===== src/rtl/residual_add_ctrl.sv =====
// residual_add_ctrl: sequencer for one residual adder lane.
// Loads the adder scales/shift, streams operand pairs from the A/B buffers,
// writes each adder result to the output buffer, then pulses done.
//
// state   | meaning
// --------+-------------------------------------------------------------
// IDLE    | waiting for start; config is latched when start is accepted
// CFG     | one-cycle scale/shift load strobe to the adder
// STREAM  | one shared read per cycle, vec_len cycles back to back
// DRAIN   | waiting for outstanding results; idle timer guards a hang
// DONE    | one-cycle done pulse, still busy
module residual_add_ctrl #(
  parameter int ADDR_W  = 10,
  parameter int LEN_W   = 11,
  parameter int TIMEOUT = 64,
  parameter int DATA_W  = 16,
  parameter int SCALE_W = 8,
  parameter int SHIFT_W = 4
) (
  input  logic               clk,
  input  logic               rst_n,
  input  logic               start,
  input  logic [SCALE_W-1:0] cfg_scale_a,
  input  logic [SCALE_W-1:0] cfg_scale_b,
  input  logic [SHIFT_W-1:0] cfg_shift,
  input  logic [LEN_W-1:0]   vec_len,
  input  logic [ADDR_W-1:0]  a_base,
  input  logic [ADDR_W-1:0]  b_base,
  input  logic [ADDR_W-1:0]  o_base,
  output logic               rd_en,
  output logic [ADDR_W-1:0]  a_addr,
  output logic [ADDR_W-1:0]  b_addr,
  input  logic [DATA_W-1:0]  a_rdata,
  input  logic [DATA_W-1:0]  b_rdata,
  output logic               scale_vld,
  output logic [SCALE_W-1:0] scale_a,
  output logic [SCALE_W-1:0] scale_b,
  output logic               shift_vld,
  output logic [SHIFT_W-1:0] shift,
  output logic [DATA_W-1:0]  in_data_a,
  output logic [DATA_W-1:0]  in_data_b,
  output logic               in_data_vld,
  input  logic [DATA_W-1:0]  out_data,
  input  logic               out_data_vld,
  output logic               wr_en,
  output logic [ADDR_W-1:0]  wr_addr,
  output logic [DATA_W-1:0]  wr_data,
  output logic               busy,
  output logic               done,
  output logic               err
);

  typedef enum logic [2:0] {
    S_IDLE,
    S_CFG,
    S_STREAM,
    S_DRAIN,
    S_DONE
  } state_t;

  localparam int TMO_W = (TIMEOUT > 2) ? $clog2(TIMEOUT) : 1;
  localparam logic [TMO_W-1:0] TMO_RELOAD = TMO_W'(TIMEOUT - 1);
  localparam logic [LEN_W-1:0] LEN_ONE    = LEN_W'(1);

  state_t               state_q, state_d;
  logic [SCALE_W-1:0]   scale_a_q, scale_a_d, scale_b_q, scale_b_d;
  logic [SHIFT_W-1:0]   shift_q, shift_d;
  logic [LEN_W-1:0]     len_q, len_d;
  logic [ADDR_W-1:0]    a_base_q, a_base_d, b_base_q, b_base_d, o_base_q, o_base_d;
  logic [LEN_W-1:0]     icnt_q, icnt_d, ocnt_q, ocnt_d;
  logic [TMO_W-1:0]     tmo_q, tmo_d;
  logic                 err_q, err_d;
  logic                 in_vld_q;
  logic                 res_ok;
  logic                 stray;

  // A result is only accepted while active and not all results are in yet;
  // anything else is a stray that flags an error and is never written.
  assign res_ok = (state_q != S_IDLE) && (ocnt_q != len_q);
  assign stray  = out_data_vld && !res_ok;

  assign busy        = (state_q != S_IDLE);
  assign done        = (state_q == S_DONE);
  assign err         = err_q;
  assign rd_en       = (state_q == S_STREAM);
  assign a_addr      = rd_en ? a_base_q + icnt_q[ADDR_W-1:0] : '0;
  assign b_addr      = rd_en ? b_base_q + icnt_q[ADDR_W-1:0] : '0;
  assign scale_vld   = (state_q == S_CFG);
  assign shift_vld   = (state_q == S_CFG);
  assign scale_a     = scale_a_q;
  assign scale_b     = scale_b_q;
  assign shift       = shift_q;
  assign in_data_vld = in_vld_q;
  assign in_data_a   = in_vld_q ? a_rdata : '0;
  assign in_data_b   = in_vld_q ? b_rdata : '0;
  assign wr_en       = out_data_vld && res_ok;
  assign wr_addr     = wr_en ? o_base_q + ocnt_q[ADDR_W-1:0] : '0;
  assign wr_data     = wr_en ? out_data : '0;

  // Next-state, counters, config latch and sticky error.
  always_comb begin
    state_d   = state_q;
    scale_a_d = scale_a_q;
    scale_b_d = scale_b_q;
    shift_d   = shift_q;
    len_d     = len_q;
    a_base_d  = a_base_q;
    b_base_d  = b_base_q;
    o_base_d  = o_base_q;
    icnt_d    = icnt_q;
    ocnt_d    = wr_en ? ocnt_q + LEN_ONE : ocnt_q;
    tmo_d     = TMO_RELOAD;
    err_d     = err_q | stray;
    case (state_q)
      S_IDLE: begin
        if (start) begin
          scale_a_d = cfg_scale_a;
          scale_b_d = cfg_scale_b;
          shift_d   = cfg_shift;
          len_d     = vec_len;
          a_base_d  = a_base;
          b_base_d  = b_base;
          o_base_d  = o_base;
          icnt_d    = '0;
          ocnt_d    = '0;
          err_d     = 1'b0;
          state_d   = S_CFG;
        end
      end
      S_CFG: begin
        state_d = (len_q == '0) ? S_DONE : S_STREAM;
      end
      S_STREAM: begin
        icnt_d = icnt_q + LEN_ONE;
        if (icnt_q == len_q - LEN_ONE) state_d = S_DRAIN;
      end
      S_DRAIN: begin
        if (ocnt_d == len_q) begin
          state_d = S_DONE;
        end else if (out_data_vld) begin
          tmo_d = TMO_RELOAD;
        end else if (tmo_q == '0) begin
          err_d   = 1'b1;
          state_d = S_DONE;
        end else begin
          tmo_d = tmo_q - TMO_W'(1);
        end
      end
      S_DONE: begin
        state_d = S_IDLE;
      end
      default: begin
        state_d = S_IDLE;
      end
    endcase
  end

  // State, config and counter registers; in_data_vld is rd_en delayed to match buffer latency.
  always_ff @(posedge clk or negedge rst_n) begin
    if (!rst_n) begin
      state_q   <= S_IDLE;
      scale_a_q <= '0;
      scale_b_q <= '0;
      shift_q   <= '0;
      len_q     <= '0;
      a_base_q  <= '0;
      b_base_q  <= '0;
      o_base_q  <= '0;
      icnt_q    <= '0;
      ocnt_q    <= '0;
      tmo_q     <= TMO_RELOAD;
      err_q     <= 1'b0;
      in_vld_q  <= 1'b0;
    end else begin
      state_q   <= state_d;
      scale_a_q <= scale_a_d;
      scale_b_q <= scale_b_d;
      shift_q   <= shift_d;
      len_q     <= len_d;
      a_base_q  <= a_base_d;
      b_base_q  <= b_base_d;
      o_base_q  <= o_base_d;
      icnt_q    <= icnt_d;
      ocnt_q    <= ocnt_d;
      tmo_q     <= tmo_d;
      err_q     <= err_d;
      in_vld_q  <= rd_en;
    end
  end

endmodule


===== config.mk =====
export PLATFORM = asap7
export DESIGN_NAME = residual_add_ctrl
export DESIGN_NICKNAME = d
export VERILOG_FILES = /design/src/rtl/residual_add_ctrl.sv
export SDC_FILE = /design/constraint.sdc
export NUM_CORES = 1
export LEC_CHECK = 0
export ABC_CLOCK_PERIOD_IN_PS = 2080
export BUFFER_PORTS_ARGS = -buffer_cell BUFx2_ASAP7_75t_R
export CORE_ASPECT_RATIO = 1.2
export CORE_MARGIN = 1
export CORE_UTILIZATION = 25
export CORNER = WC
export CTS_BUF_LIST = BUFx2_ASAP7_75t_R
export CTS_CLUSTER_SIZE = 24
export DETAILED_ROUTE_END_ITERATION = 12
export SLEW_MARGIN = 20
export SYNTH_ARGS = -nofsm -noshare
export SYNTH_HDL_FRONTEND = slang
export SYNTH_SLANG_ARGS = --single-unit

===== constraint.sdc =====
# times in ps, capacitances in fF
create_clock -name clk -period 2080 [get_ports clk]
set_input_delay 104 -clock clk [delete_from_list [all_inputs] [get_ports clk]]
set_output_delay 104 -clock clk [all_outputs]
set_load 3 [all_outputs]

# Yosys cells after proc, flatten, opt, wreduce, memory -nomap -nowiden
# Index checks and enable logic that the tools add are counted.
# op_classes
add_sub_neg,7
eq_ne,11
mux,27
bitwise,1
n_reduce_logical,12
# op_table
op,n
2-to-1 mux 16 bit,3
2-to-1 mux 11 bit,4
adder 10 bit,3
2-to-1 mux 10 bit,3
2-to-1 mux 6 bit,4
"adder 11 x 1 -> 11 bit, second input constant",2
== test 11 bit,2
case mux 11 bit (2 select lines),1
2-to-1 mux 3 bit,6
case mux 3 bit (4 select lines),1
logical NOT 11 bit,1
!= test 11 bit,1
"subtractor 11 x 1 -> 11 bit, second input constant",1
"== test 3 x 2 -> 1 bit, second input constant",2
logical NOT 6 bit,1
"!= test 3 bit, second input constant",2
"subtractor 6 x 1 -> 6 bit, second input constant",1
2-to-1 mux 1 bit,4
AND reduction 2 bit,2
AND reduction 4 bit,1
"== test 3 x 1 -> 1 bit, second input constant",1
"== test 3 bit, second input constant",1
logical AND 1 bit,3
logical NOT 3 bit,1
7 further kinds,7
# totals
reg_bits,94
out_inout_bits,106
elab_cells,71

# Longest topological paths before layout
# Gate-level depths: netlist of the first run.
# depth
depth_word,9
mapped_depth,15

# Least setup slack after synthesis of the first run
# Ideal clock, no wire load.
# synth_timing
path_kind,reg-to-output
start,register icnt_q[0]
end,output a_addr[9]
arrival_ps,690.3
path_slack_ps,1285.7
stages_incl_launch_ff,16
path_buffers,2
path_cell_list,DFFASRHQNx1 BUFx2 OR2x2 BUFx2 MAJx2 MAJx2 INVx1 FAx1 INVx1 FAx1 MAJx2 MAJx2 MAJx2 MAJx2 XNOR2x2 AND2x2
# synth_via
elab_chain_len,2
# synth_rtl
item,line,source
from (decl),70,"logic [LEN_W-1:0] icnt_q, icnt_d, ocnt_q, ocnt_d;"
from (signal assigned),183,icnt_q <= icnt_d;
adder 10 bit,86,assign a_addr = rd_en ? a_base_q + icnt_q[ADDR_W-1:0] : '0;
2-to-1 mux 10 bit,86,
to (decl),31,"output logic [ADDR_W-1:0] a_addr,"
# No other way between the ends.

# Final worst setup path of the first run
# Same ends and word-level chain as after synthesis.

==> results of run 1 <==
==> cell type report <==
cell class	count	area, sq um	area share, %
multi-input cells	479	52.5	43.7
flip-flops and latches	94	35.6	29.7
repair buffers	260	19.6	16.3
well taps	156	4.55	3.79
tie cells	94	4.11	3.42
inverters	60	2.70	2.24
clock buffers	9	0.656	0.546
clock inverters	6	0.467	0.388
==> layout by cell type (no fill, tap or decap), types with 8 or more instances in the layout <==
| cell | n |
|---|---|
| OR3x1 | 10 |
| DFFASRHQNx1 | 94 |
| NOR2x1 | 47 |
| MAJx2 | 29 |
| AND2x2 | 116 |
| OA21x2 | 8 |
| XNOR2x2 | 42 |
| BUFx2 | 262 |
| AND3x1 | 22 |
| INVx1 | 58 |
| FAx1 | 8 |
| AND4x1 | 8 |
| AO21x1 | 76 |
| XOR2x2 | 38 |
| NAND2x1 | 15 |
| OR4x1 | 9 |
| TIEHIx1 | 94 |
==> final timing paths <==
path | end | slack (ps)
max reg2reg | tmo_q[4] | 1356
max in group asynchronous | tmo_q[2] | 1866
min in group clk | scale_a[6] | 27
max | a_addr[9] | 1108
min reg2reg | scale_a[3] | 100
min | o_base_q[4] | 18
==> worst reg2reg max path, stage by stage (launching register included) <==
cell,delay [ps]
DFFASRHQNx1,158
XOR2x1,68
OR4x1,63
OR3x2,67
NAND2x2,42
INVx5,52
NAND3x1,68
XOR2x2,54
AND2x4,32
AND3x4,47
OR4x2,70
==> through the flow <==
step	instances	power [mW]
5_1_grt	1158	0.290
6_report	1158	0.277
4_1_cts	1155	0.280
3_5_place_dp	1107	0.259
2_1_floorplan	776	0.227
3_3_place_gp	1105	0.258
==> kinds of logic after synthesis <==
family | after synthesis | synth area share, %
and+or+nand+nor | 251 | 24.2
AOI/OAI and AO/OA | 110 | 11.5
buffers and inverters | 109 | 7.33
DFF | 94 | 37.5
xor gates and xnor gates | 81 | 13.7
adders and majority gates | 37 | 5.72
other | 1 | 0.0460
==> registers in the layout (all words and copies together), names as in the netlist <==
name         cells
in_data_vld      1
o_base_q        10
b_base_q        10
scale_b          8
err              1
tmo_q            6
state_q          3
shift            4
icnt_q          11
a_base_q        10
len_q           11
ocnt_q          11
scale_a          8
==> metal layers <==
layer,vias to the layer above,wire (microns),track usage (%)
M1,2719,-,-
M2,3823,846,12.5
M3,361,1080,12.2
M4,131,200,2.21
M5,0,128,2.05
M6,0,0,0
M7,-,0,0
==> power groups by stage <==
| stage | logic (mW) | clock network, mW | registers [mW] |
|---|---|---|---|
| detailed placement | 0.172 | 0 | 0.0866 |
| CTS | 0.174 | 0.0206 | 0.0853 |
| floorplan | 0.149 | 0 | 0.0779 |
| global placement | 0.171 | 0 | 0.0862 |
| global route | 0.181 | 0.0218 | 0.0870 |
| finish | 0.173 | 0.0196 | 0.0850 |
==> reports/summary.txt, run 1 <==
outcome -> finished clean
YS warnings -> 1
first-pass GRT wire length -> 3.45 mm
main flop type after synthesis -> DFFASRHQNx1
CP arrival -> 869 ps
VDD IR max -> 0.505 mV
clock latency on the worst-skew pair -> 116 ps
fin util -> 32.1%
Unique masters post-synth -> 45
normalized max-slew margin -> 24.5%
via count -> 7034
Avg Inst Size Synth -> 0.139 sq um
Yosys top cell by area -> DFFASRHQNx1
final WL -> 2.26 mm
sequential share of the synthesized area -> 37.5%
die height -> 23.4 microns
cell with the most instances after synthesis -> AND2x2
DP Worst Slack -> 1240 ps
gr ovfl total -> 0
count of input and output buffers -> 218
Post-Syn Area -> 95.1 sq um
diode count -> 0
# resized after CTS -> 0
NumNets Final -> 1119
unrepaired setup endpoints after global routing -> false
initial core utilization -> 25.4%
dpl cell area -> 116 sq um
die area -> 463 sq um
Pwr Density -> 2310 nW/um^2
Die W -> 19.8 microns
worst-path cell chain -> OR2x2 > MAJx2 > MAJx2 > INVx1 > FAx1 > INVx1 > FAx1 > MAJx2 > MAJx2 > MAJx2 > MAJx2 > XNOR2x2 > AND2x2 > BUFx2
Fin Setup TNS -> 0 ps
CP dominant cell by count -> MAJx2
NetSw -> 0.116 mW
synthesized instance count -> 683
TritonCTS buffer count -> 9
Total Routing Usage GR -> 5.92%
crit path from -> icnt_q[0]
Post-CTS Setup Bufs -> 0
leakage -> 1300 nW
worst stage delay on the critical path -> 163 ps
kind of critical path -> reg2out
Tmin final -> 973 ps
Area Overhead vs Synth -> 26.4%
crit path max fanout -> 12
DR iter-0 viols -> 140
switching part of the total power -> 42.0%
Area contributors post-synth -> DFFASRHQNx1 37%, AND2x2 11%, XNOR2x2 7.1%
Hold Violations, Final -> 0
FMAX -> 1030 MHz
Ports -> 219
Bufs on Longest Clock Path -> 2
WP data required -> 1976 ps
clk slew on worst S/H paths -> 77 ps
DR DRC count -> 0
synth cell count leaders -> 116 x AND2x2, 94 x DFFASRHQNx1, 76 x AO21x1, 59 x INVx1, 47 x NOR2x1
crit start category -> flip-flop
vias in the first global route -> 6909
share of layout cells above drive strength 1 -> 53.3%
HP Class -> in2async
Synth async-reset ratio -> 100%
setup ws final -> 1108 ps
# H-tree levels -> 3
Reg2Reg Depth -> 10
register bit total from synthesis -> 94
CP bufs+invs -> 3
# hold bufs at CTS -> 33
Clock power frac -> 7.1%
crit end category -> output port
DP HPWL -> 1.76 mm
largest net degree at the start of global routing -> 49
CP max stage cell -> DFFASRHQNx1
Post-Route Skew -> 14.6 ps
drt pass-1 iters -> 3
Worst R2R Start -> ocnt_q[0]
clock root cell -> BUFx2
Tightest Pin Transition -> 242 ps
Filler cells -> 1812
GP Congestion -> 0.546
Cell Rows -> 78
final instance area -> 120 sq um
Core Box Area -> 374 sq um
DR WL/cell -> 1.95 microns
vias per inst -> 6.07
Sink Count -> 94
delay-heaviest family, CP -> adder cells
Yosys top cell area share -> 37.5%
P_int -> 0.160 mW
Min Hold Slack -> 18.1 ps
Stages on worst setup path -> 14
power share of the sequential group -> 30.7%
Period Utilization, post-route -> 46.8%
combinational share of power -> 62.3%
final setup fails -> 0
CTS tree -> built
Post-DRT Antenna Nets -> 0
MaxCap Viol Count -> 0
Slew Limit Fails -> 0
No activity file was read; power rests on OpenSTA's default activity.
==> run 2, diff against run 1 <==
- ABC_CLOCK_PERIOD_IN_PS: 2080 -> 900
- clock period: 2080 -> 900 ps (I/O delays scaled with it)
==> run 2 against run 1 <==
Compared with the run above: combinational power increased by 150%; critical path depth is the same; register-to-register slack got worse by 1200 ps; power increased by 140%; global-route usage grew 0.28 points; clock power grew to 2.6 times the previous value; design area grew 8.6%; sequential power increased by 130%; critical path type unchanged; core utilization up 2.7 points; die area unchanged; first-iteration DRC count fell by 17%; sequential share of layout area shrank 2.3 points.
==> reports/summary.txt, run 2 (same netlist as run 1, synthesis figures left out) <==
outcome -> finished clean
Post-DRT Antenna Nets -> 0
DR WL/cell -> 1.83 microns
final WL -> 2.36 mm
sequential cell area -> 35.6 sq um
CP bufs+invs -> 3
vias in the first global route -> 7440
Filler cells -> 1865
die area -> 463 sq um
setup ws final -> 41.0 ps
DP HPWL -> 1.78 mm
delay-heaviest family, CP -> adder cells
Ports -> 219
NumNets Final -> 1252
crit end category -> output port
diode count -> 0
CP dominant cell by count -> MAJx2
VDD IR max -> 1.56 mV
first-pass GRT wire length -> 3.67 mm
crit path max fanout -> 3
initial core utilization -> 25.4%
unrepaired setup endpoints after global routing -> false
M2 WL -> 886 microns
TritonCTS buffer count -> 9
Period Utilization, post-route -> 95.4%
HP Class -> in2async
kind of critical path -> reg2out
Slew Limit Fails -> 0
Tmin final -> 859 ps
# H-tree levels -> 3
DR WL M3 -> 1.14 mm
# resized after CTS -> 0
Die W -> 19.8 microns
highest metal used -> M5
MaxCap Viol Count -> 0
worst stage delay on the critical path -> 127 ps
Area Overhead vs Synth -> 37.2%
CTS tree -> built
Post-Route Skew -> 14.9 ps
leakage -> 1430 nW
area occupied by multi-input gates -> 52.5 sq um
normalized max-slew margin -> 29.7%
most frequent cells in the layout -> 397 x BUFx2, 116 x AND2x2, 94 x DFFASRHQNx1, 94 x TIEHIx1, 76 x AO21x1
CP arrival -> 814 ps
share of layout cells above drive strength 1 -> 58.8%
clock latency on the worst-skew pair -> 114 ps
Hold Violations, Final -> 0
GP Congestion -> 0.540
die height -> 23.4 microns
largest net degree at the start of global routing -> 52
DP Worst Slack -> 165 ps
WP data required -> 855 ps
biggest regs -> icnt_q: 11 flops, len_q: 11 flops, ocnt_q: 11 flops
crit start category -> flip-flop
Bufs on Longest Clock Path -> 2
Core Box Area -> 374 sq um
Pwr Density -> 5180 nW/um^2
final setup fails -> 0
vias per inst -> 5.94
FMAX -> 1160 MHz
worst-path cell chain -> OR2x2 > MAJx2 > MAJx2 > INVx1 > FAx1 > INVx1 > FAx1 > MAJx2 > MAJx2 > MAJx2 > MAJx2 > XNOR2x2 > AND2x2 > BUFx2
Fin Setup TNS -> 0 ps
CP max stage cell -> DFFASRHQNx1
drt pass-1 iters -> 5
Total Routing Usage GR -> 6.20%
Tightest Pin Transition -> 225 ps
clk slew on worst S/H paths -> 85 ps
DR iter-0 viols -> 116
clock root cell -> BUFx2
Sink Count -> 94
DR DRC count -> 0
commonest non-fill, non-tap cell in the layout -> BUFx2
Cell Rows -> 78
fin util -> 34.9%
via count -> 7678
count of input and output buffers -> 218
WL M4 -> 203 microns
gr ovfl total -> 0
-- run 2: cell count changes in the layout (fill, tap and decap cells not counted) --
cell	change
BUFx16f	+2
INVx3	-2
BUFx6f	-1
BUFx10	-1
CKINVDCx6p67	+2
INVx6	+1
BUFx12f	-2
BUFx2	+135
-- run 2: worst paths after layout --
kind / start / end / slack, ps / depth (start not counted)
max reg2reg: ocnt_q[5] / tmo_q[0] / 186 / 10
min in group clk: out_data_vld / tmo_q[5] / 19 / 3
min reg2reg: scale_a[7] / scale_a[7] / 99 / 2
max in group asynchronous: rst_n / b_base_q[4] / 779 / 5
min: rst_n / len_q[3] / 17 / 5
max: a_base_q[0] / a_addr[9] / 41 / 14
-- run 2: worst min-delay path, delay by kind of cell --
family,cells,cell delay (ps)
buffers and inverters,5,138
-- run 2: where the power goes --
group	switching (mW)	internal (mW)
Clock	0.0385	0.0124
Combinational	0.195	0.236
Sequential	0.0479	0.144
Total	0.281	0.392
-- run 2: cell type report --
| class | instances | area share (%) |
|---|---|---|
| repair buffers | 393 | 22.4 |
| clock inverters | 7 | 0.872 |
| tie cells | 94 | 3.15 |
| clock buffers | 9 | 0.503 |
| multi-input cells | 479 | 40.2 |
| inverters | 60 | 2.07 |
| well taps | 156 | 3.49 |
| flip-flops and latches | 94 | 27.3 |
-- run 2: stage by stage --
| step | power (mW) | hold slack, ps | instances | instance area (sq um) |
|---|---|---|---|---|
| 2_1_floorplan | 0.524 | 2.16 | 776 | 99.2 |
| 3_5_place_dp | 0.597 | 69.2 | 1110 | 117 |
| 6_report | 0.675 | 16.9 | 1292 | 130 |
| 3_3_place_gp | 0.595 | 81.3 | 1108 | 116 |
| 4_1_cts | 0.679 | 10.1 | 1289 | 130 |
| 5_1_grt | 0.706 | 4.44 | 1292 | 130 |
-- run 2: what timing repair did --
action,CTS,global route
endpoints found under the hold margin,107,0
hold buffers,163,0
setup endpoints to repair,0,2
setup buffers,0,3
-- run 2: per-layer routing --
| layer | up-vias | GRT usage, % |
|---|---|---|
| M5 | 0 | 2.00 |
| M6 | 0 | 0 |
| M2 | 4159 | 13.4 |
| M7 | - | 0 |
| M3 | 401 | 12.8 |
| M1 | 2986 | - |
| M4 | 132 | 2.08 |
==> run 3, diff against run 2 <==
- CAP_MARGIN: unset -> 20
- CORE_UTILIZATION: 25 -> 55
- PLACE_DENSITY: unset -> 0.82
==> run 3 against run 2 <==
Compared with the run above: sequential cell count stayed put; sequential share of layout area is 0.88 points higher; non-clock buffer count is 23 lower; critical path depth is 1 lower; global-route usage is 5.0 points higher; via count is 0.61% lower; sequential power hardly changed; combinational power is 5.1% lower; power is 4.4% lower; register-to-register slack better by 9 ps; critical endpoint unchanged.
==> reports/summary.txt, run 3 (same netlist as run 1, synthesis figures left out) <==
Worst R2R Setup Slack -> 194 ps
Tot Pwr -> 0.645 mW
CP bufs+invs -> 3
Tmin final -> 855 ps
crit start category -> flip-flop
final instance area -> 126 sq um
Hold Violations, Final -> 0
FMAX -> 1170 MHz
via count -> 7631
delay-heaviest family, CP -> adder cells
gr ovfl total -> 0
Pwr Density -> 5110 nW/um^2
DP HPWL -> 1.51 mm
CP max stage cell -> DFFASRHQNx1
Filler cells -> 862
NumNets Final -> 1229
Sink Count -> 94
Period Utilization, post-route -> 95.0%
drt pass-1 iters -> 4
vias in the first global route -> 7310
CTS tree -> built
CP dominant cell by count -> MAJx2
Area Overhead vs Synth -> 32.9%
CP arrival -> 810 ps
final setup fails -> 0
VDD IR max -> 1.38 mV
Cell Rows -> 53
Die W -> 14.0 microns
GP Congestion -> 0.570
Bufs on Longest Clock Path -> 2
count of input and output buffers -> 218
DR iter-0 viols -> 151
largest net degree at the start of global routing -> 84
dpl cell area -> 115 sq um
TritonCTS buffer count -> 9
HP Class -> in2reg
die area -> 230 sq um
crit path max fanout -> 10
M2 WL -> 668 microns
Worst R2R Start -> ocnt_q[5]
Fin Setup TNS -> 0 ps
clock latency on the worst-skew pair -> 107 ps
clk slew on worst S/H paths -> 67 ps
Core Box Area -> 171 sq um
die height -> 16.4 microns
biggest regs -> icnt_q: 11 flops, len_q: 11 flops, ocnt_q: 11 flops
# H-tree levels -> 3
worst-path cell chain -> MAJx2 > MAJx2 > INVx1 > FAx1 > INVx1 > FAx1 > MAJx2 > MAJx2 > MAJx2 > MAJx2 > XNOR2x2 > AND2x2 > BUFx2
Post-Route Skew -> 11.7 ps
normalized max-slew margin -> 27.1%
outcome -> finished clean
final WL -> 2.14 mm
commonest non-fill, non-tap cell in the layout -> BUFx2
DR WL M3 -> 1.13 mm
DR WL/cell -> 1.76 microns
unrepaired setup endpoints after global routing -> false
fin util -> 74.0%
WL M4 -> 219 microns
Post-DRT Antenna Nets -> 0
first-pass GRT wire length -> 3.36 mm
Stages on worst setup path -> 13
DR DRC count -> 0
Total Routing Usage GR -> 11.2%
initial core utilization -> 55.7%
Hold Path End -> a_base_q[3]
Tightest Pin Transition -> 233 ps
hold path cells -> 4
crit end category -> output port
worst hold start -> a_base[3]
Ports -> 219
WP data required -> 855 ps
worst stage delay on the critical path -> 164 ps
leakage -> 1390 nW
clock root cell -> BUFx2
share of layout cells above drive strength 1 -> 57.9%
Slew Limit Fails -> 0
vias per inst -> 6.27
MaxCap Viol Count -> 0
Worst R2R End -> tmo_q[0]
Reg2Reg Depth -> 10
diode count -> 0
most frequent cells in the layout -> 375 x BUFx2, 116 x AND2x2, 94 x DFFASRHQNx1, 94 x TIEHIx1, 76 x AO21x1
kind of critical path -> reg2out
## run 3: power breakdown
part	switching [mW]	total, mW	internal [mW]
clock network	0.0334	0.0440	0.0106
registers	0.0470	0.191	0.144
logic	0.189	0.410	0.220
total	0.270	0.645	0.374
## run 3: cell type report
type	count	area [sq um]	share of cell area, %
inverters	60	2.70	2.13
repair buffers	370	27.3	21.6
multi-input cells	479	52.5	41.5
clock buffers	9	0.656	0.519
tie cells	94	4.11	3.25
clock inverters	6	0.467	0.369
flip-flops and latches	94	35.6	28.2
well taps	106	3.09	2.45
## run 3: layer usage
layer,GRT usage (%),vias up,part of all wire [%]
M5,4.09,0,6.0
M3,24.9,520,53
M4,2.92,162,10
M2,22.9,4010,31
M7,0,-,0
M6,0,0,0
M1,-,2939,-
## run 3: timing repair
item,4_1_cts,5_1_grt
setup buffers,0,0
gates resized for setup,0,0
hold buffers,113,32
hold endpoints to repair,125,32
## run 3: how the worst max path moves through the flow
stage,startpoint,to
6_report,icnt_q[1],a_addr[9]
3_5_place_dp,icnt_q[1],a_addr[9]
4_1_cts,icnt_q[1],a_addr[9]
5_1_grt,icnt_q[1],a_addr[9]
2_1_floorplan,icnt_q[0],a_addr[9]
3_3_place_gp,icnt_q[1],a_addr[9]
## run 3: worst min-delay path, delay by kind of cell
kind                   cells  cell delay (ps)
buffers and inverters      2               49
and+or+nand+nor            1               30
AOI/OAI and AO/OA          1               26
## run 3: per-stage QoR
| stage | cells | hold slack (ps) | setup WS, ps |
|---|---|---|---|
| 3_5_place_dp | 1058 | 81.4 | 170 |
| 4_1_cts | 1186 | 0.541 | 38.9 |
| 3_3_place_gp | 1056 | 81.2 | 171 |
| 6_report | 1218 | 9.88 | 44.6 |
| 5_1_grt | 1218 | -0.351 | 14.2 |
| 2_1_floorplan | 776 | 2.16 | 165 |
